[config.mk]
export PLATFORM = ihp-sg13g2
export DESIGN_NAME = bpred_table_sched
export DESIGN_NICKNAME = d
export VERILOG_FILES = /design/src/rtl/bpred_table_sched.sv
export SDC_FILE = /design/constraint.sdc
export NUM_CORES = 1
export LEC_CHECK = 0
export BUFFER_PORTS_ARGS = -buffer_cell sg13g2_buf_2
export CORE_ASPECT_RATIO = 1.75
export CORE_MARGIN = 18
export CORE_UTILIZATION = 30
export DETAILED_ROUTE_END_ITERATION = 10
export PLACE_DENSITY = 0.57
export SLEW_MARGIN = 20
export SYNTH_ARGS = -nofsm -noshare
export SYNTH_HDL_FRONTEND = slang
export SYNTH_SLANG_ARGS = --single-unit
[constraint.sdc]
create_clock -name clock -period 1.6 [get_ports clock]
set_input_delay 0.08 -clock clock [delete_from_list [all_inputs] [get_ports clock]]
set_output_delay 0.08 -clock clock [all_outputs]
set_load 0.01 [all_outputs]
[src/rtl/bpred_table_sched.sv]
`default_nettype none
// ============================================================================
// Module      : bpred_table_sched
// Description : Arbitrates a single-port 2-bit counter table between fetch
//               lookups and buffered branch-resolution read-modify-writes,
//               runs the post-reset clear sweep and keeps hit/miss counts.
// Revision    : 1.0 - initial release
// ============================================================================
module bpred_table_sched #(
    parameter int         N        = 32,
    parameter int         IDX_W    = 10,
    parameter int         DEPTH    = 4,
    parameter logic [1:0] INIT_VAL = 2'b00
) (
    input  logic             clock,
    input  logic             reset,
    input  logic             lk_valid,
    input  logic [N-1:0]     lk_pc,
    output logic             lk_ready,
    output logic             pred_valid,
    output logic             pred_taken,
    input  logic             rs_valid,
    input  logic [N-1:0]     rs_pc,
    input  logic             rs_taken,
    input  logic             rs_pred,
    output logic             rs_ready,
    output logic             tbl_en,
    output logic             tbl_we,
    output logic [IDX_W-1:0] tbl_addr,
    output logic [1:0]       tbl_wdata,
    input  logic [1:0]       tbl_rdata,
    output logic             busy,
    output logic [N-1:0]     hit_cnt,
    output logic [N-1:0]     miss_cnt
);

    localparam int                 c_PTR_W = (DEPTH > 1) ? $clog2(DEPTH) : 1;
    localparam int                 c_CNT_W = c_PTR_W + 1;
    localparam logic [c_CNT_W-1:0] c_FULL  = c_CNT_W'(DEPTH);
    localparam int                 c_ENT_W = IDX_W + 2;

    typedef enum logic [1:0] {
        ST_INIT   = 2'd0,
        ST_IDLE   = 2'd1,
        ST_UPD_RD = 2'd2,
        ST_UPD_WR = 2'd3
    } state_t;

    state_t             r_state;
    state_t             w_state_next;
    logic [IDX_W-1:0]   r_sweep;
    logic [c_ENT_W-1:0] r_fifo [DEPTH];
    logic [c_PTR_W-1:0] r_wr_ptr;
    logic [c_PTR_W-1:0] r_rd_ptr;
    logic [c_CNT_W-1:0] r_count;
    logic [N-1:0]       r_hit_cnt;
    logic [N-1:0]       r_miss_cnt;
    logic               r_pred_valid;

    logic               w_full;
    logic               w_empty;
    logic               w_push;
    logic               w_pop;
    logic               w_accept;
    logic               w_lk_ready;
    logic               w_rs_ready;
    logic               w_tbl_en;
    logic               w_tbl_we;
    logic [IDX_W-1:0]   w_tbl_addr;
    logic [1:0]         w_tbl_wdata;
    logic [1:0]         w_sat;
    logic [c_ENT_W-1:0] w_head;
    logic [IDX_W-1:0]   w_head_idx;
    logic               w_head_taken;
    logic               w_head_hit;
    logic               w_unused;

    // FIFO entry: {index, outcome, prediction-was-correct}
    assign w_head       = r_fifo[r_rd_ptr];
    assign w_head_idx   = w_head[c_ENT_W-1:2];
    assign w_head_taken = w_head[1];
    assign w_head_hit   = w_head[0];
    assign w_full       = (r_count == c_FULL);
    assign w_empty      = (r_count == '0);
    assign w_push       = rs_valid && w_rs_ready;
    assign w_unused     = ^{lk_pc, rs_pc};

    always_comb begin
        w_sat = tbl_rdata;
        if (w_head_taken) begin
            if (tbl_rdata != 2'b11) w_sat = tbl_rdata + 2'd1;
        end else begin
            if (tbl_rdata != 2'b00) w_sat = tbl_rdata - 2'd1;
        end
    end

    // Reset gates every request/handshake output so nothing leaks while held.
    always_comb begin
        w_state_next = r_state;
        w_tbl_en     = 1'b0;
        w_tbl_we     = 1'b0;
        w_tbl_addr   = '0;
        w_tbl_wdata  = 2'b00;
        w_lk_ready   = 1'b0;
        w_rs_ready   = 1'b0;
        w_pop        = 1'b0;
        w_accept     = 1'b0;
        if (!reset) begin
            w_rs_ready = !w_full && (r_state != ST_INIT);
            case (r_state)
                ST_INIT: begin
                    w_tbl_en    = 1'b1;
                    w_tbl_we    = 1'b1;
                    w_tbl_addr  = r_sweep;
                    w_tbl_wdata = INIT_VAL;
                    if (r_sweep == {IDX_W{1'b1}}) w_state_next = ST_IDLE;
                end
                ST_IDLE: begin
                    w_lk_ready = !w_full;
                    if (w_full) begin
                        w_state_next = ST_UPD_RD;
                    end else if (lk_valid) begin
                        w_accept   = 1'b1;
                        w_tbl_en   = 1'b1;
                        w_tbl_addr = lk_pc[IDX_W+1:2];
                    end else if (!w_empty) begin
                        w_state_next = ST_UPD_RD;
                    end
                end
                ST_UPD_RD: begin
                    w_tbl_en     = 1'b1;
                    w_tbl_addr   = w_head_idx;
                    w_state_next = ST_UPD_WR;
                end
                ST_UPD_WR: begin
                    w_tbl_en     = 1'b1;
                    w_tbl_we     = 1'b1;
                    w_tbl_addr   = w_head_idx;
                    w_tbl_wdata  = w_sat;
                    w_pop        = 1'b1;
                    w_state_next = ST_IDLE;
                end
                default: w_state_next = ST_INIT;
            endcase
        end
    end

    always_ff @(posedge clock) begin
        if (reset) begin
            r_state      <= ST_INIT;
            r_sweep      <= '0;
            r_wr_ptr     <= '0;
            r_rd_ptr     <= '0;
            r_count      <= '0;
            r_hit_cnt    <= '0;
            r_miss_cnt   <= '0;
            r_pred_valid <= 1'b0;
        end else begin
            r_state      <= w_state_next;
            r_pred_valid <= w_accept;
            if (r_state == ST_INIT) r_sweep <= r_sweep + 1'b1;
            if (w_push) r_wr_ptr <= r_wr_ptr + 1'b1;
            if (w_pop)  r_rd_ptr <= r_rd_ptr + 1'b1;
            case ({w_push, w_pop})
                2'b10:   r_count <= r_count + 1'b1;
                2'b01:   r_count <= r_count - 1'b1;
                default: r_count <= r_count;
            endcase
            if (w_pop) begin
                if (w_head_hit) begin
                    if (r_hit_cnt != {N{1'b1}}) r_hit_cnt <= r_hit_cnt + 1'b1;
                end else begin
                    if (r_miss_cnt != {N{1'b1}}) r_miss_cnt <= r_miss_cnt + 1'b1;
                end
            end
        end
    end

    always_ff @(posedge clock) begin
        if (w_push) r_fifo[r_wr_ptr] <= {rs_pc[IDX_W+1:2], rs_taken, rs_pred == rs_taken};
    end

    assign lk_ready   = w_lk_ready;
    assign rs_ready   = w_rs_ready;
    assign tbl_en     = w_tbl_en;
    assign tbl_we     = w_tbl_we;
    assign tbl_addr   = w_tbl_addr;
    assign tbl_wdata  = w_tbl_wdata;
    assign pred_valid = r_pred_valid;
    assign pred_taken = r_pred_valid & tbl_rdata[1];
    assign busy       = reset || (r_state == ST_INIT);
    assign hit_cnt    = r_hit_cnt;
    assign miss_cnt   = r_miss_cnt;

endmodule
`default_nettype wire

[ihp-sg13g2_excerpts/config.mk]
# From ihp-sg13g2/config.mk (excerpt)
# A value set with ?= is a default, which the design's own settings replace.
export DONT_USE_CELLS += \
sg13g2_lgcp_1 \
sg13g2_sighold \
sg13g2_slgcp_1 \
sg13g2_dfrbp_2
export MIN_ROUTING_LAYER    ?= Metal2
export MAX_ROUTING_LAYER    ?= Metal5
[ihp-sg13g2_excerpts/tech.lef]
# From ihp-sg13g2/lef/sg13g2_tech.lef (excerpt)
LAYER Metal1
  TYPE ROUTING ;
  DIRECTION HORIZONTAL ;
  PITCH 0.42 ;
  WIDTH 0.16 ;
END Metal1
LAYER Metal2
  TYPE ROUTING ;
  DIRECTION VERTICAL ;
  PITCH 0.48 ;
  WIDTH 0.20 ;
END Metal2
LAYER Metal3
  TYPE ROUTING ;
  DIRECTION HORIZONTAL ;
  PITCH 0.42 ;
  WIDTH 0.20 ;
END Metal3
LAYER Metal4
  TYPE ROUTING ;
  DIRECTION VERTICAL ;
  PITCH 0.48 ;
  WIDTH 0.20 ;
END Metal4
LAYER Metal5
  TYPE ROUTING ;
  DIRECTION HORIZONTAL ;
  PITCH 0.42 ;
  WIDTH 0.20 ;
END Metal5
# From ihp-sg13g2/lef/sg13g2_stdcell.lef (excerpt)
SITE CoreSite
  CLASS CORE ;
  SIZE 0.48 BY 3.78 ;
END CoreSite
[ihp-sg13g2_excerpts/setRC.tcl]
# From ihp-sg13g2/setRC.tcl (excerpt)
# kohm/um and pF/um, for estimates until the routed wires are extracted.
set_layer_rc -layer Metal2 -resistance 2.53519E-03 -capacitance 1.69121E-04
set_layer_rc -layer Metal3 -resistance 1.54329E-03 -capacitance 1.82832E-04
set_layer_rc -layer Metal4 -resistance 6.31424E-04 -capacitance 1.66454E-04
set_layer_rc -layer Metal5 -resistance 6.84051E-04 -capacitance 8.57431E-05
set_wire_rc -signal -resistance 2.07259E-03 -capacitance 1.73072E-04
set_wire_rc -clock -resistance 2.48603E-03 -capacitance 1.44812E-04
[ihp-sg13g2_excerpts/cells.lib]
/* An excerpt, not the whole library; the values are those that the flow read. It holds, for a
   selection of cell families, the type with the most instances after synthesis of the first run.
   Some cells of the worst setup path after synthesis of the first run are included. Delay tables
   are given for some arcs of that path, cut to the rows and columns near its slews and loads. Of an
   arc's conditions, only those that set its delay on the path are kept. Everything else is left
   out. */
/* ihp-sg13g2/lib/sg13g2_stdcell_typ_1p20V_25C.lib */
library (sg13g2_stdcell_typ_1p20V_25C) {
  delay_model : table_lookup;
  capacitive_load_unit (1,pf);
  leakage_power_unit : "1pW";
  time_unit : "1ns";
  voltage_unit : "1V";
  nom_temperature : 25;
  nom_voltage : 1.2;
  operating_conditions (sg13g2_stdcell_typ_1p20V_25C) {
    process : 1;
    temperature : 25;
    voltage : 1.2;
  }
  lu_table_template (TIMING_DELAY_7x7ds1) {
    variable_1 : input_net_transition;
    variable_2 : total_output_net_capacitance;
  }
  cell (sg13g2_buf_2) {
    area : 9.072;
    pin (X) {
      direction : "output";
      function : "A";
      timing () {
        related_pin : "A";
        timing_sense : positive_unate;
        timing_type : combinational;
        cell_rise (TIMING_DELAY_7x7ds1) {
          index_1 ("0.0186, 0.0966, 0.174");
          index_2 ("0.001, 0.0468");
          values ( \
            "0.0560683, 0.126202", \
            "0.0935084, 0.164723", \
            "0.117733, 0.190429" \
          );
        }
      }
    }
    pin (A) {
      direction : "input";
      capacitance : 0.00261926;
      rise_capacitance : 0.002663;
      fall_capacitance : 0.00257552;
    }
  }
  cell (sg13g2_buf_8) {
    area : 23.5872;
    pin (X) {
      direction : "output";
      function : "A";
      timing () {
        related_pin : "A";
        timing_sense : positive_unate;
        timing_type : combinational;
        cell_fall (TIMING_DELAY_7x7ds1) {
          index_1 ("0.0186, 0.0966, 0.174");
          index_2 ("0.001, 0.1872");
          values ( \
            "0.0630408, 0.128584", \
            "0.100198, 0.166951", \
            "0.124937, 0.193854" \
          );
        }
      }
    }
    pin (A) {
      direction : "input";
      capacitance : 0.00856578;
      rise_capacitance : 0.00870885;
      fall_capacitance : 0.00842272;
    }
  }
  cell (sg13g2_dfrbpq_1) {
    area : 48.9888;
    cell_leakage_power : 510.516;
    pin (Q) {
      direction : "output";
      function : "IQ";
      timing () {
        related_pin : "CLK";
        timing_sense : non_unate;
        timing_type : rising_edge;
        cell_fall (TIMING_DELAY_7x7ds1) {
          index_1 ("0.0186, 0.0966");
          index_2 ("0.001, 0.0234");
          values ( \
            "0.154285, 0.209118", \
            "0.191894, 0.246853" \
          );
        }
      }
    }
    pin (CLK) {
      direction : "input";
      capacitance : 0.00276968;
      rise_capacitance : 0.00296935;
      fall_capacitance : 0.00253673;
    }
    pin (D) {
      direction : "input";
      capacitance : 0.00141962;
      rise_capacitance : 0.00140953;
      fall_capacitance : 0.00142972;
    }
    pin (RESET_B) {
      direction : "input";
      capacitance : 0.00508666;
      rise_capacitance : 0.00509659;
      fall_capacitance : 0.00507838;
    }
    ff (IQ,IQN) {
      clear : "RESET_B'";
      clocked_on : "CLK";
      next_state : "D";
    }
  }
  cell (sg13g2_mux2_1) {
    area : 18.144;
    cell_leakage_power : 246.339;
    pin (X) {
      direction : "output";
      function : "(!S*A0)+(S*A1)";
    }
    pin (A0) {
      direction : "input";
      capacitance : 0.00278055;
      rise_capacitance : 0.00282301;
      fall_capacitance : 0.00273808;
    }
    pin (A1) {
      direction : "input";
      capacitance : 0.00288461;
      rise_capacitance : 0.0029269;
      fall_capacitance : 0.00284232;
    }
    pin (S) {
      direction : "input";
      capacitance : 0.00505031;
      rise_capacitance : 0.00509659;
      fall_capacitance : 0.00500403;
    }
  }
  cell (sg13g2_mux4_1) {
    area : 38.1024;
    pin (X) {
      direction : "output";
      function : "(A0*(!S0*!S1))+(A1*(S0*!S1))+(A2*(!S0*S1))+(A3*(S0*S1))";
      timing () {
        related_pin : "S0";
        timing_sense : negative_unate;
        timing_type : combinational;
        when : "(A2 * !A3 * S1)";
        cell_rise (TIMING_DELAY_7x7ds1) {
          index_1 ("0.0186, 0.0966");
          index_2 ("0.001, 0.0234");
          values ( \
            "0.175779, 0.256402", \
            "0.21308, 0.294029" \
          );
        }
      }
    }
    pin (A0) {
      direction : "input";
      capacitance : 0.0027824;
      rise_capacitance : 0.00282588;
      fall_capacitance : 0.00273892;
    }
    pin (A1) {
      direction : "input";
      capacitance : 0.00275974;
      rise_capacitance : 0.00280055;
      fall_capacitance : 0.00271894;
    }
    pin (A2) {
      direction : "input";
      capacitance : 0.00278105;
      rise_capacitance : 0.0028228;
      fall_capacitance : 0.0027393;
    }
    pin (A3) {
      direction : "input";
      capacitance : 0.00284281;
      rise_capacitance : 0.00288339;
      fall_capacitance : 0.00280222;
    }
    pin (S0) {
      direction : "input";
      capacitance : 0.00824878;
      rise_capacitance : 0.00983066;
      fall_capacitance : 0.0066669;
    }
    pin (S1) {
      direction : "input";
      capacitance : 0.00501805;
      rise_capacitance : 0.0050733;
      fall_capacitance : 0.0049628;
    }
  }
  cell (sg13g2_nand4_1) {
    area : 10.8864;
    pin (Y) {
      direction : "output";
      function : "!(A*B*C*D)";
      timing () {
        related_pin : "D";
        timing_sense : negative_unate;
        timing_type : combinational;
        cell_fall (TIMING_DELAY_7x7ds1) {
          index_1 ("0.0186, 0.0966, 0.174");
          index_2 ("0.001, 0.0234");
          values ( \
            "0.0829563, 0.26089", \
            "0.108794, 0.289985", \
            "0.1265, 0.313436" \
          );
        }
      }
    }
    pin (A) {
      direction : "input";
      capacitance : 0.00287103;
      rise_capacitance : 0.00290247;
      fall_capacitance : 0.00283958;
    }
    pin (B) {
      direction : "input";
      capacitance : 0.00301034;
      rise_capacitance : 0.00310698;
      fall_capacitance : 0.00291369;
    }
    pin (C) {
      direction : "input";
      capacitance : 0.00302907;
      rise_capacitance : 0.00313842;
      fall_capacitance : 0.00291972;
    }
    pin (D) {
      direction : "input";
      capacitance : 0.00299934;
      rise_capacitance : 0.00312127;
      fall_capacitance : 0.00287742;
    }
  }
  cell (sg13g2_nor2_1) {
    area : 7.2576;
    cell_leakage_power : 82.9235;
    pin (Y) {
      direction : "output";
      function : "!(A+B)";
    }
    pin (A) {
      direction : "input";
      capacitance : 0.00304068;
      rise_capacitance : 0.00301218;
      fall_capacitance : 0.00306918;
    }
    pin (B) {
      direction : "input";
      capacitance : 0.00291906;
      rise_capacitance : 0.00299277;
      fall_capacitance : 0.00284534;
    }
  }
  cell (sg13g2_nor4_1) {
    area : 10.8864;
    pin (Y) {
      direction : "output";
      function : "!(A+B+C+D)";
      timing () {
        related_pin : "C";
        timing_sense : negative_unate;
        timing_type : combinational;
        cell_rise (TIMING_DELAY_7x7ds1) {
          index_1 ("0.0186, 0.0966, 0.174");
          index_2 ("0.001, 0.0234");
          values ( \
            "0.0976314, 0.364548", \
            "0.121566, 0.390387", \
            "0.138547, 0.414868" \
          );
        }
      }
    }
    pin (A) {
      direction : "input";
      capacitance : 0.00298675;
      rise_capacitance : 0.0029524;
      fall_capacitance : 0.00302109;
    }
    pin (B) {
      direction : "input";
      capacitance : 0.003003;
      rise_capacitance : 0.00299387;
      fall_capacitance : 0.00301212;
    }
    pin (C) {
      direction : "input";
      capacitance : 0.00297233;
      rise_capacitance : 0.00298617;
      fall_capacitance : 0.00295848;
    }
    pin (D) {
      direction : "input";
      capacitance : 0.00283259;
      rise_capacitance : 0.00292446;
      fall_capacitance : 0.00274073;
    }
  }
}
Word level (Yosys, flattened, before mapping)
Memory sizes are Yosys's and may differ from the RTL's. A register that Yosys moved wholly into a read port is not among the register bits.
Index checks and enable logic that the tools add are counted.
{"block": "op_classes", "n_reduce_logical": 16, "div": 0, "shifts": 0, "n_lt_le_gt_ge": 0, "mul": 0, "n_eq_ne": 14, "mux": 30, "n_bitwise": 3, "addsub": 9}
{"operator": "adder 32 x 1 -> 32 bit, second input constant", "count": 2}
{"operator": "!= test 32 bit, second input constant", "count": 2}
{"operator": "2-to-1 mux 10 bit", "count": 3}
{"operator": "case mux 10 bit (3 select lines)", "count": 1}
{"operator": "2-to-1 mux 2 bit", "count": 11}
{"operator": "2-to-1 mux 1 bit", "count": 12}
{"operator": "adder 10 x 1 -> 10 bit, second input constant", "count": 1}
{"operator": "equality test 10 bit, second input constant", "count": 1}
{"operator": "AND reduction 3 bit", "count": 3}
{"operator": "case mux 2 bit (4 select lines)", "count": 1}
{"operator": "adder 2 x 1 -> 2 bit, second input constant", "count": 3}
{"operator": "equality test 2 bit, second input constant", "count": 3}
{"operator": "!= test 3 bit, second input constant", "count": 2}
{"operator": "case mux 3 bit (2 select lines)", "count": 1}
{"operator": "nonzero test 2 bit", "count": 3}
{"operator": "OR reduction 2 bit", "count": 3}
{"operator": "equality test 2 x 1 -> 1 bit, second input constant", "count": 2}
{"operator": "!= test 2 bit, second input constant", "count": 2}
{"operator": "adder 3 x 1 -> 3 bit, second input constant", "count": 1}
{"operator": "equality test 3 bit, second input constant", "count": 1}
{"operator": "zero test 3 bit", "count": 1}
{"operator": "OR reduction 3 bit", "count": 1}
{"operator": "subtractor 3 x 1 -> 3 bit, second input constant", "count": 1}
{"operator": "logical AND 1 bit", "count": 2}
{"operator": "8 further kinds", "count": 9}
{"block": "word_totals", "ramBits": 48, "n_memories": 1, "regBits": 84, "latch_bits": 0, "in_bits": 72, "mem_bits_ro": 0, "output_inout_bits": 83}
{"name": "r_fifo", "depth": 4, "width": 12, "read_ports": 1, "rd_ports_with_merged_regs": 1, "write_ports": 1, "line_no": "52", "text": "logic [c_ENT_W-1:0] r_fifo [DEPTH];"}

Logic depth before layout (Yosys ltp)
Gate-level depths: netlist of the first run.
{"block": "logic_depth", "depth_word": 7, "ltp_mapped": 10}

Worst setup path after synthesis of the first run
No wires, ideal clock.
{"block": "synth_path", "path_type": "flip-flop to flip-flop", "from": "register (tool-made name)", "to": "register r_hit_cnt[20] (netlist: hit_cnt[20])", "required_ns": 1.478, "path_stages_with_launch": 9, "t_arrival_ns": 1.275, "setup_slack_ns": 0.204, "path_cell_list": "dfrbpq_1 buf_8 mux4_1 nor2b_1 buf_2 nand4_1 buf_2 nor4_1 mux2_1"}
{"item": "end signal, assigned", "line_no": "171", "text": "if (r_hit_cnt != {N{1'b1}}) r_hit_cnt <= r_hit_cnt + 1'b1;"}
{"item": "end, declared", "line_no": "56", "text": "logic [N-1:0] r_hit_cnt;"}

Worst setup path after layout of the first run
{"block": "layout_path", "from": "register r_hit_cnt[3] (netlist: hit_cnt[3])", "to": "register r_hit_cnt[15] (netlist: hit_cnt[15])"}
{"block": "layout_between", "elab_chain_len": 2, "elab_cells_between_ends": 3}
{"item": "parallel branches: the longest is 2 deep, another holds adder 32 x 1 -> 32 bit"}
Parallel ways; which one is timed is not known.
A chain may end at the register's enable or synchronous reset.

Use of the excerpt's cells after synthesis of the first run
{"cell": "dfrbpq_1", "count": 134, "area_um2": 6564.5}
{"cell": "nor2_1", "count": 78, "area_um2": 566.1}
{"cell": "mux2_1", "count": 74, "area_um2": 1342.7}
{"cell": "nand4_1", "count": 29, "area_um2": 315.7}
{"cell": "mux4_1", "count": 12, "area_um2": 457.2}
{"cell": "buf_2", "count": 12, "area_um2": 108.9}
{"cell": "nor4_1", "count": 7, "area_um2": 76.2}
{"cell": "buf_8", "count": 3, "area_um2": 70.8}
{"cell": "other types (27)", "count": 363, "area_um2": 3568.9}
{"cell": "all cells", "count": 712, "area_um2": 13070.9}

Slew, load and delay along the worst setup path after synthesis of the first run
No wires, ideal clock.
{"block": "synth_launch", "path_type": "flip-flop to flip-flop", "launch_clk_at_ns": 0.0000}
{"cell": "dfrbpq_1", "pins": "CLK->Q", "edge_in_out": "rise->fall", "input_slew_ns": 0.0000, "load_cap_pF": 0.0084, "cell_delay_ns": 0.1635}
{"cell": "buf_8", "pins": "A->X", "edge_in_out": "fall->fall", "input_slew_ns": 0.0358, "load_cap_pF": 0.0156, "cell_delay_ns": 0.0764}
{"cell": "mux4_1", "pins": "S0->X", "edge_in_out": "fall->rise", "input_slew_ns": 0.0221, "load_cap_pF": 0.0192, "cell_delay_ns": 0.2431}
{"cell": "nor2b_1", "pins": "B_N->Y", "edge_in_out": "rise->rise", "input_slew_ns": 0.0970, "load_cap_pF": 0.0027, "cell_delay_ns": 0.1153}
{"cell": "buf_2", "pins": "A->X", "edge_in_out": "rise->rise", "input_slew_ns": 0.0508, "load_cap_pF": 0.0270, "cell_delay_ns": 0.1116}
{"cell": "nand4_1", "pins": "D->Y", "edge_in_out": "rise->fall", "input_slew_ns": 0.0663, "load_cap_pF": 0.0026, "cell_delay_ns": 0.1114}
{"cell": "buf_2", "pins": "A->X", "edge_in_out": "fall->fall", "input_slew_ns": 0.0781, "load_cap_pF": 0.0180, "cell_delay_ns": 0.1119}
{"cell": "nor4_1", "pins": "C->Y", "edge_in_out": "fall->rise", "input_slew_ns": 0.0418, "load_cap_pF": 0.0051, "cell_delay_ns": 0.1537}
{"cell": "mux2_1", "pins": "S->X", "edge_in_out": "rise->fall", "input_slew_ns": 0.1497, "load_cap_pF": 0.0014, "cell_delay_ns": 0.1878}
{"block": "synth_capture", "t_arrival_ns": 1.2747, "required_ns": 1.4782, "setup_slack_ns": 0.2035}

==> reports/qor.log, run 1 <==
[run_status] outcome complete, but fails checks
[run_status] violated checks fanout limit
[cts] clock buffer depth 3
[timing] worst rel slew slack 88.2%
[timing] number of max-fanout violations in the final report 1
[critical_path] worst flop-to-flop path startpoint hit_cnt[3]$_SDFFE_PP0P_
[synthesis] area share of the largest cell type after synthesis 50.2%
[floorplan] cell row count 72
[power_and_ir_drop] Comb power frac 2.5%
[floorplan] Die H 312 µm
[routing] Metal4 Wirelength 463 µm
[synthesis] Synth warnings 1
[min_path] Min-Delay Startpoint reset
[cts] CTS tree done
[floorplan] count of pins on the block boundary 155
[grt] vias in the first global route 6141
[placement] estimated wirelength of the detail-placed design 20700 µm
[cts] sink count of the clock tree 134
[floorplan] Core Footprint 42800 µm²
[placement] port buffer count 110
[power_and_ir_drop] Power per Cell Area 531 nW/µm²
[timing] total of endpoints with negative setup slack in the final report 0
[timing] fin. max-slew vios 0
[layout] area of the multi-input gates 5840 µm²
[critical_path] buffers and inverters on the worst path 2
[routing] TritonRoute pass-1 iters 4
[grt] initial antenna violation count 0
[critical_path] data required time of the worst path 1.84 ns
[cts] count of H-tree levels built during CTS 5
[critical_path] CP delay by family, top simple AND/OR/NAND/NOR gates
[synthesis] FF+latch count, synth 134
[run] Max Cap Violations 0
[grt] gr usage total 6.02%
[timing] maximum clock frequency 684 MHz
[critical_path] maximum fanout encountered on the critical timing path 6
[layout] Layout area overhead 30.5%
[grt] overall overflow remaining after global route 0
[routing] residual DRC count 0
[timing] hold slack 0.0571 ns
[timing] clock skew 0.00719 ns
[layout] fraction of final layout cells with drive strength greater than 1 17.8%
[power_and_ir_drop] internal power contribution 7.67 mW
[routing] routed length on Metal2 15700 µm
[synthesis] mapped cell area 13100 µm²
[timing] setup tns final 0 ns
[routing] average wire per standard cell 25.1 µm
[critical_path] maximum single-stage delay on the critical path 0.24 ns
[synthesis] largest area contributor in the synthesized netlist sg13g2_dfrbpq_1
[power_and_ir_drop] Leakage 1700 nW
[synthesis] most common cell in the synthesized netlist sg13g2_dfrbpq_1
[floorplan] horizontal die dimension 194 µm
[timing] Period Utilization, post-route 91.4%
[floorplan] # Taps 0
[min_path] end point of the most critical hold path r_state[0]$_SDFFE_PP0P_
[routing] via count 5845
[critical_path] length in cells of the worst reg-to-reg path 7
[critical_path] worst setup path class reg2reg
[timing] Slew @ Worst Pin 0.297 ns
[routing] antenna-violating nets left 0
[layout] diode count 0
[layout] Sequential Area 6570 µm²
[power_and_ir_drop] Switching Share 15.2%
[critical_path] slowest stage cell, crit path sg13g2_and4_1
[cts] number of buffers created by CTS 49
[floorplan] overall die area 60500 µm²
[layout] filler instances 2670
[cts] clock network latency to the later pin of the worst-skew pair 0.37 ns
[power_and_ir_drop] relative contribution of sequential cells to total power 51.0%
[power_and_ir_drop] net switching power 1.38 mW
[min_path] class of the worst hold path in2reg
[cts] cell at the root of the clock tree sg13g2_buf_8
[synthesis] Post-Syn Instances 712
[synthesis] Primary FF master, synth sg13g2_dfrbpq_1
[routing] routed wire length on Metal3 10500 µm
[layout] final net count 1130
[routing] Vias/cell 5.50
[grt] pin count of the biggest net entering global routing 17
[synthesis] commonest cells in the netlist sg13g2_dfrbpq_1, sg13g2_nor2_1, sg13g2_mux2_1
[synthesis] top cells by area, synth sg13g2_dfrbpq_1, sg13g2_mux2_1, sg13g2_nor2_1, sg13g2_mux4_1, sg13g2_a21oi_1
[synthesis] mean post-synth cell area 18.4 µm²
[critical_path] capture point of the worst reg-to-reg path hit_cnt[15]$_SDFFE_PP0P_
[power_and_ir_drop] part of the power in the clock network 46.5%
[timing] RSZ-0062 raised after global routing false
[routing] total wire length 26600 µm
[power_and_ir_drop] maximum vdd ir drop 12.2 mV
[timing] number of hold violations in the final report 0
[placement] RD Place Congestion 0.499
[grt] first-pass GRT wire length 42000 µm
[timing] minimum clock period after layout 1.46 ns
[critical_path] startpoint type of the worst setup path register
[placement] Post-Place Setup Slack 0.0801 ns
[critical_path] worst path arrival time 1.70 ns
[synthesis] sequential area share after synthesis 50.2%
[cts] clock transition at the registers of the reported paths 0.02 ns
[synthesis] distinct cell type count of the synthesized netlist 35
[floorplan] effective utilization at floorplan 30.5%
[min_path] hold depth 3
[critical_path] cell-by-cell trace of the critical path and4_1 > and4_1 > buf_1 > buf_1 > nand4_1 > or3_1 > a21oi_1
[timing] Final Worst Setup Slack 0.137 ns
[routing] First DRT Iteration DRCs 227
[critical_path] type of element capturing the critical path register
[critical_path] slack of the worst reg-to-reg path 0.14 ns
-- power groups by stage --
stage / sequential, mW / combinational (mW) / clock [mW]
2_1_floorplan: 4.64 / 0.135 / 0
3_3_place_gp: 4.65 / 0.203 / 0
3_5_place_dp: 4.65 / 0.204 / 0
4_1_cts: 4.62 / 0.225 / 4.28
5_1_grt: 4.62 / 0.257 / 4.45
6_report: 4.62 / 0.225 / 4.21
-- cell type report --
type	count	area share (%)
Clock inverter	6	0.191
Timing Repair Buffer	219	11.7
Clock buffer	49	8.82
Tie cell	134	5.70
Sequential cell	134	38.5
Multi-Input combinational cell	493	34.3
Inverter	27	0.862
-- sequential cells by signal, summed over array words and instances, names as in the netlist, named ones only --
signal / cells
r_state: 2
r_fifo: 48
r_wr_ptr: 2
pred_valid: 1
r_sweep: 10
hit_cnt: 32
r_rd_ptr: 2
r_count: 3
miss_cnt: 32
-- layout by cell type (no fill, tap or decap), types with 24 or more instances in the layout --
master,count
sg13g2_nand3_1,28
sg13g2_dfrbpq_1,132
sg13g2_mux2_1,74
sg13g2_buf_8,36
sg13g2_or3_1,24
sg13g2_inv_1,33
sg13g2_buf_2,124
sg13g2_buf_1,78
sg13g2_o21ai_1,34
sg13g2_tiehi,134
sg13g2_a21oi_1,38
sg13g2_nor3_1,30
sg13g2_nor2_1,77
sg13g2_nand4_1,29
-- routing by layer --
metal	global-route usage, %	share of wire (%)	vias to the layer above
Metal4	0	1.7	0
Metal2	16.3	59	2561
Metal5	0	0	-
Metal1	-	-	3212
Metal3	8.50	39	72
-- tightest hold or removal path: stages --
cell and delay [ns]:
sg13g2_buf_2 0.10, sg13g2_buf_1 0.15, sg13g2_a21oi_1 0.05
-- kinds of logic (layout without fill, tap and decap cells) --
group	after synthesis	after routing	share of synthesized area, %
simple gates	298	298	21.8
flops	134	134	50.2
compound gates	89	89	6.80
mux	86	86	13.8
buf+inv	84	301	5.16
xor+xnor	20	20	2.22
other cells	1	134	0.0555
-- per-stage QoR --
| step | util [%] | cells | total power, mW | cell area [µm²] |
|---|---|---|---|---|
| after floorplan | - | 845 | 4.78 | 14000 |
| after global placement | 35.4 | 981 | 4.86 | 15200 |
| after detailed placement | 35.4 | 981 | 4.86 | 15200 |
| after CTS | 39.6 | 1052 | 9.13 | 17000 |
| after global routing | 39.8 | 1062 | 9.32 | 17100 |
| final | 39.8 | 1062 | 9.05 | 17100 |
-- worst max path at each step --
stage | startpoint | cells after the start | slack [ns] | to
6_report | hit_cnt[3]$_SDFFE_PP0P_ | 7 | 0.14 | hit_cnt[15]$_SDFFE_PP0P_
3_3_place_gp | reset | 7 | 0.10 | hit_cnt[20]$_SDFFE_PP0P_
5_1_grt | register | 6 | 0.0003 | hit_cnt[20]$_SDFFE_PP0P_
2_1_floorplan | register | 8 | 0.20 | hit_cnt[20]$_SDFFE_PP0P_
3_5_place_dp | r_state[1]$_SDFFE_PP0P_ | 6 | 0.08 | hit_cnt[20]$_SDFFE_PP0P_
4_1_cts | r_count[1]$_SDFFE_PP0P_ | 7 | 0.006 | tbl_addr[6]
-- timing repair --
| item | 4_1_cts | 5_1_grt |
|---|---|---|
| hold buffers | 13 | 0 |
| setup buffers | 3 | 10 |
| endpoints found under the setup margin | 10 | 22 |
| pin swaps | 2 | 12 |
| hold endpoints to repair | 46 | 0 |
| gates cloned | 0 | 0 |
| resized for setup | 4 | 6 |
(Power assumes the default switching activity.)
==> run 2: changes to the inputs <==
CTS_BUF_LIST = sg13g2_buf_8   (was not set)
==> reports/qor.log, run 2 (synthesized netlist as in run 1, its figures left out) <==
[critical_path] slack of the worst reg-to-reg path 0.13 ns [about the same]
[critical_path] worst setup path class reg2out
[timing] maximum clock frequency 679 MHz [-0.73%]
[cts] number of buffers created by CTS 49 [unchanged]
[grt] pin count of the biggest net entering global routing 17 [unchanged]
[timing] number of hold violations in the final report 0 [unchanged]
[critical_path] length in cells of the worst reg-to-reg path 7 [unchanged]
[power_and_ir_drop] part of the power in the clock network 41.0% [-5.5 points]
[layout] max FFs per register 48 [unchanged]
[floorplan] # Taps 0 [unchanged]
[routing] routed length on Metal2 15800 µm [+0.59%]
[cts] clock transition at the registers of the reported paths 0.02 ns [about the same]
[layout] Layout area overhead 27.8%
[routing] Metal4 Wirelength 359 µm [-22%]
[floorplan] Core Footprint 42800 µm² [unchanged]
[layout] largest register by flop count r_fifo
[grt] vias in the first global route 6111 [-0.49%]
[critical_path] data required time of the worst path 1.52 ns [-0.32 ns]
[layout] Sequential Area 6570 µm² [unchanged]
[floorplan] overall die area 60500 µm² [unchanged]
[placement] area of placed instances 15200 µm² [unchanged]
[power_and_ir_drop] Switching Share 15.2% [+0.016 points]
[timing] total of endpoints with negative setup slack in the final report 0 [unchanged]
[routing] average wire per standard cell 25.0 µm [-0.26%]
[timing] worst rel slew slack 87.9% [-0.29 points]
[floorplan] cell row count 72 [unchanged]
[critical_path] worst flop-to-flop path startpoint hit_cnt[3]$_SDFFE_PP0P_
[critical_path] buffers and inverters on the worst path 2 [unchanged]
[timing] number of max-fanout violations in the final report 1 [unchanged]
[routing] TritonRoute pass-1 iters 4 [unchanged]
[routing] residual DRC count 0 [unchanged]
[power_and_ir_drop] maximum vdd ir drop 3.43 mV [-72%]
[timing] clock skew 0.00702 ns [-0.000169 ns]
[floorplan] Die H 312 µm [unchanged]
[grt] overall overflow remaining after global route 0 [unchanged]
[layout] fraction of final layout cells with drive strength greater than 1 17.8% [-0.033 points]
[run] Max Cap Violations 0 [unchanged]
[timing] Slew @ Worst Pin 0.304 ns [+0.00720 ns]
[power_and_ir_drop] total chip power 8.20 mW [-9.4%]
[layout] filler instances 2703 [+1.2%]
[run_status] violated checks fanout limit
[routing] routed wire length on Metal3 10400 µm [about the same]
[critical_path] CP delay by family, top compound AO/OA/AOI/OAI gates
[routing] First DRT Iteration DRCs 239 [+5.3%]
[placement] RD Place Congestion 0.499 [unchanged]
[run_status] outcome complete, but fails checks
[critical_path] capture point of the worst reg-to-reg path hit_cnt[15]$_SDFFE_PP0P_
[cts] sink count of the clock tree 134 [unchanged]
[critical_path] slowest stage cell, crit path sg13g2_o21ai_1
[power_and_ir_drop] net switching power 1.25 mW [-9.3%]
[cts] clock buffer depth 3 [unchanged]
[grt] gr usage total 5.98% [-0.034 points]
[routing] Vias/cell 5.48 [-0.51%]
[critical_path] startpoint type of the worst setup path register
[routing] antenna-violating nets left 0 [unchanged]
[critical_path] Critical Path Source r_count[1]$_SDFFE_PP0P_
[critical_path] maximum single-stage delay on the critical path 0.20 ns [-0.04 ns]
[grt] initial antenna violation count 0 [unchanged]
[grt] first-pass GRT wire length 41800 µm [-0.50%]
[cts] count of H-tree levels built during CTS 5 [unchanged]
[critical_path] worst path arrival time 1.39 ns [-0.31 ns]
[timing] Period Utilization, post-route 92.1% [+0.67 points]
[layout] final net count 1132 [+0.18%]
[cts] clock network latency to the later pin of the worst-skew pair 0.31 ns [-0.06 ns]
[timing] setup tns final 0 ns [unchanged]
[critical_path] Top cell by count, worst path sg13g2_buf_2
[critical_path] type of element capturing the critical path output port
[floorplan] horizontal die dimension 194 µm [unchanged]
[power_and_ir_drop] internal power contribution 6.95 mW [-9.5%]
[power_and_ir_drop] Power per Cell Area 491 nW/µm² [-7.5%]
[routing] total wire length 26600 µm [about the same]
[layout] diode count 0 [unchanged]
[timing] RSZ-0062 raised after global routing true
[placement] number of placed cells counting well taps 981 [unchanged]
[min_path] class of the worst hold path in2reg
[timing] fin. max-slew vios 0 [unchanged]
[timing] hold slack 0.0981 ns [+0.0410 ns]
[critical_path] cell-by-cell trace of the critical path or2_1 > o21ai_1 > nor2_2 > buf_2 > a221oi_1 > nor3_2 > buf_2
[cts] CTS tree done
[critical_path] worst setup path end tbl_addr[4]
[floorplan] count of pins on the block boundary 155 [unchanged]
[critical_path] CP Depth 7 [unchanged]
[routing] via count 5826 [-0.33%]
[cts] cell at the root of the clock tree sg13g2_buf_8
[power_and_ir_drop] Comb power frac 2.7% [+0.2 points]
[power_and_ir_drop] Leakage 1710 nW [+0.57%]
[floorplan] effective utilization at floorplan 30.5% [unchanged]
[layout] cell area after layout 16700 µm² [-2.1%]
[power_and_ir_drop] relative contribution of sequential cells to total power 56.3% [+5.3 points]
[layout] most frequent standard cell in the layout excluding fill and tap cells sg13g2_tiehi
[layout] area of the multi-input gates 5840 µm² [unchanged]
[placement] estimated wirelength of the detail-placed design 20700 µm [unchanged]
[placement] port buffer count 110 [unchanged]
[layout] most frequent cells in the layout sg13g2_tiehi, sg13g2_dfrbpq_1, sg13g2_buf_2
[layout] Final Instance Count excl. Fillers 1064 [+0.19%]
[critical_path] maximum fanout encountered on the critical timing path 6 [unchanged]
[timing] minimum clock period after layout 1.47 ns [+0.0107 ns]
==> run 2: power groups by stage <==
stage               clock, mW  combinational [mW]  sequential [mW]
global placement            0               0.203             4.65
global route             3.58               0.253             4.62
finish                   3.36               0.222             4.62
detailed placement          0               0.204             4.65
CTS                      3.42               0.221             4.62
floorplan                   0               0.135             4.64
==> run 2: repair_timing <==
action | CTS | global route
endpoints found under the hold margin | 44 | 0
hold buffers | 11 | 0
resized for setup | 2 | 7
setup buffers | 0 | 17
endpoints found under the setup margin | 8 | 11
pin swaps | 0 | 12
==> run 2: area by class of cell <==
cell class	instances	area share (%)
Clock buffer	49	6.92
Clock inverter	6	0.196
Inverter	27	0.880
Multi-Input combinational cell	493	35.0
Sequential cell	134	39.3
Tie cell	134	5.82
Timing Repair Buffer	221	11.9
==> run 2: metrics by stage <==
stage | worst slack [ns] | util, %
3_5_place_dp | 0.0801 | 35.4
6_report | 0.126 | 39.0
5_1_grt | -0.00626 | 39.0
4_1_cts | -0.0108 | 38.6
3_3_place_gp | 0.100 | 35.4
2_1_floorplan | 0.204 | -
==> run 2: worst min-delay path by stage <==
stage | start | cells after the start | slack, ns | end
2_1_floorplan | lk_valid | 2 | 0.20 | pred_valid$_SDFF_PP0_
3_3_place_gp | miss_cnt[31]$_SDFFE_PP0P_ | 2 | 0.30 | miss_cnt[31]$_SDFFE_PP0P_
3_5_place_dp | rs_pc[3] | 2 | 0.30 | r_fifo[1][3]$_DFFE_PP_
4_1_cts | lk_valid | 3 | 0.01 | pred_valid$_SDFF_PP0_
5_1_grt | lk_valid | 4 | 0.08 | pred_valid$_SDFF_PP0_
6_report | lk_valid | 4 | 0.1 | pred_valid$_SDFF_PP0_
==> run 2: routing by layer <==
| metal | track usage, % | share of wire [%] | vias up |
|---|---|---|---|
| Metal4 | 0 | 1.3 | 0 |
| Metal1 | - | - | 3212 |
| Metal3 | 8.53 | 39 | 58 |
| Metal5 | 0 | 0 | - |
| Metal2 | 16.1 | 59 | 2556 |
==> run 2: tightest hold or removal path, stage by stage <==
cell            delay [ns]
sg13g2_buf_2          0.06
sg13g2_o21ai_1        0.08
sg13g2_buf_1          0.09
sg13g2_nor2_1         0.05
==> run 3: changes to the inputs <==
MAX_ROUTING_LAYER = Metal4   (was not set)
==> reports/qor.log, run 3 (synthesized netlist as in run 1, its figures left out) <==
[layout] final net count 1132 [unchanged]
[routing] residual DRC count 0 [unchanged]
[layout] largest register by flop count r_fifo
[floorplan] overall die area 60500 µm² [unchanged]
[timing] Final Worst Setup Slack 0.116 ns [-0.0106 ns]
[timing] fin. max-slew vios 0 [unchanged]
[grt] gr usage total 8.24% [+2.3 points]
[grt] vias in the first global route 6150 [+0.64%]
[power_and_ir_drop] Power per Cell Area 491 nW/µm² [about the same]
[run] Max Cap Violations 0 [unchanged]
[cts] clock network latency to the later pin of the worst-skew pair 0.31 ns [about the same]
[placement] RD Place Congestion 0.619 [+24%]
[routing] via count 5837 [+0.19%]
[routing] First DRT Iteration DRCs 221 [-7.5%]
[cts] count of H-tree levels built during CTS 5 [unchanged]
[timing] setup tns final 0 ns [unchanged]
[critical_path] worst path arrival time 1.40 ns [about the same]
[layout] diode count 0 [unchanged]
[critical_path] data required time of the worst path 1.52 ns [about the same]
[cts] clock transition at the registers of the reported paths 0.02 ns [about the same]
[routing] total wire length 26700 µm [+0.26%]
[grt] Metal2 track demand over resource 16.2% [+0.092 points]
[floorplan] Die H 312 µm [unchanged]
[power_and_ir_drop] Leakage 1710 nW [unchanged]
[cts] number of buffers created by CTS 49 [unchanged]
[floorplan] Core Footprint 42800 µm² [unchanged]
[timing] minimum clock period after layout 1.48 ns [+0.0106 ns]
[critical_path] maximum single-stage delay on the critical path 0.19 ns [about the same]
[timing] Period Utilization, post-route 92.8% [+0.66 points]
[floorplan] horizontal die dimension 194 µm [unchanged]
[routing] antenna-violating nets left 0 [unchanged]
[placement] Post-Place Setup Slack 0.0801 ns [unchanged]
[layout] most frequent cells in the layout sg13g2_tiehi, sg13g2_dfrbpq_1, sg13g2_buf_2
[timing] RSZ-0062 raised after global routing true
[layout] most frequent standard cell in the layout excluding fill and tap cells sg13g2_tiehi
[floorplan] count of pins on the block boundary 155 [unchanged]
[critical_path] slowest stage cell, crit path sg13g2_o21ai_1
[critical_path] maximum fanout encountered on the critical timing path 6 [unchanged]
[run_status] outcome complete, but fails checks
[cts] sink count of the clock tree 134 [unchanged]
[placement] estimated wirelength of the detail-placed design 20700 µm [unchanged]
[cts] CTS tree done
[min_path] class of the worst hold path in2reg
[cts] cell at the root of the clock tree sg13g2_buf_8
[floorplan] # Taps 0 [unchanged]
[run_status] violated checks fanout limit
[timing] clock skew 0.00739 ns [+0.000369 ns]
[timing] maximum clock frequency 674 MHz [-0.71%]
[grt] first-pass GRT wire length 41900 µm [+0.21%]
[grt] pin count of the biggest net entering global routing 17 [unchanged]
[grt] overall overflow remaining after global route 0 [unchanged]
[critical_path] worst setup path class reg2out
[layout] max FFs per register 48 [unchanged]
[grt] global routing usage on Metal4 0% [unchanged]
[floorplan] effective utilization at floorplan 30.5% [unchanged]
[routing] Vias/cell 5.49 [+0.19%]
[cts] clock buffer depth 3 [unchanged]
[critical_path] type of element capturing the critical path output port
[timing] total of endpoints with negative setup slack in the final report 0 [unchanged]
[power_and_ir_drop] maximum vdd ir drop 3.40 mV [-1.1%]
[layout] cell area after layout 16700 µm² [unchanged]
[timing] worst rel slew slack 87.6% [-0.31 points]
[timing] hold slack 0.0987 ns [+0.000616 ns]
[critical_path] CP delay by family, top compound AO/OA/AOI/OAI gates
[floorplan] cell row count 72 [unchanged]
[timing] number of max-fanout violations in the final report 1 [unchanged]
[routing] TritonRoute pass-1 iters 4 [unchanged]
[timing] Slew @ Worst Pin 0.312 ns [+0.00768 ns]
[grt] routing layer with the top usage in global route Metal2
[layout] Layout area overhead 27.8% [unchanged]
[placement] port buffer count 110 [unchanged]
[grt] GR Util Metal3 8.50% [-0.035 points]
[grt] initial antenna violation count 0 [unchanged]
[layout] fraction of final layout cells with drive strength greater than 1 17.8% [unchanged]
[critical_path] cell-by-cell trace of the critical path or2_1 > o21ai_1 > nor2_2 > buf_1 > a221oi_1 > nor3_1 > buf_2
[critical_path] buffers and inverters on the worst path 2 [unchanged]
[routing] average wire per standard cell 25.1 µm [+0.26%]
[critical_path] startpoint type of the worst setup path register
[placement] area of placed instances 15200 µm² [unchanged]
[timing] number of hold violations in the final report 0 [unchanged]
==> run 3: worst reg2reg max path: cells and delay by family, from the launching register on <==
family | cells | stage delay, ns
AOI/OAI and AO/OA | 1 | 0.08
buffers and inverters | 2 | 0.28
DFF | 1 | 0.20
and+or+nand+nor | 4 | 0.79
==> run 3: path summary, 6_finish.rpt <==
path,slack [ns],from,cells after the start,to
worst max-delay path,0.12,r_count[1]$_SDFFE_PP0P_,7,tbl_addr[0]
worst min-delay path,0.1,lk_valid,4,pred_valid$_SDFF_PP0_
worst max register to register,0.12,hit_cnt[3]$_SDFFE_PP0P_,7,hit_cnt[15]$_SDFFE_PP0P_
worst min register to register,0.31,miss_cnt[31]$_SDFFE_PP0P_,2,miss_cnt[31]$_SDFFE_PP0P_
==> run 3: timing repair <==
item	in CTS	in global routing
gates resized for setup	2	7
pin swaps	0	12
hold buffers	11	0
endpoints found under the setup margin	8	11
gates cloned	0	0
hold endpoints to repair	44	0
setup buffers	0	17
==> run 3: final cells by class <==
| cell class | count | area (µm²) |
|---|---|---|
| clock buffer | 49 | 1160 |
| clock inverter | 6 | 32.7 |
| fill | 2703 | 26100 |
| inverter | 27 | 147 |
| multi-input combinational | 493 | 5840 |
| sequential | 134 | 6570 |
| tie | 134 | 973 |
| timing repair buffer | 221 | 1990 |
==> run 3: layer usage <==
metal / share of wire [%] / vias to the layer above / routed length [µm]
Metal1: - / 3217 / -
Metal4: 1.1 / 0 / 303
Metal3: 39 / 63 / 10500
Metal5: 0 / - / 0
Metal2: 60 / 2557 / 15900
==> run 3: report_power, final <==
group	internal [mW]	switching [mW]
clock	2.25	1.11
combinational	0.101	0.121
sequential	4.60	0.0195
==> run 3: per-stage QoR <==
| step | std cells | power [mW] | util [%] |
|---|---|---|---|
| floorplan | 845 | 4.78 | - |
| global placement | 981 | 4.86 | 35.4 |
| detailed placement | 981 | 4.86 | 35.4 |
| CTS | 1047 | 8.26 | 38.6 |
| global route | 1064 | 8.46 | 39.0 |
| finish | 1064 | 8.19 | 39.0 |
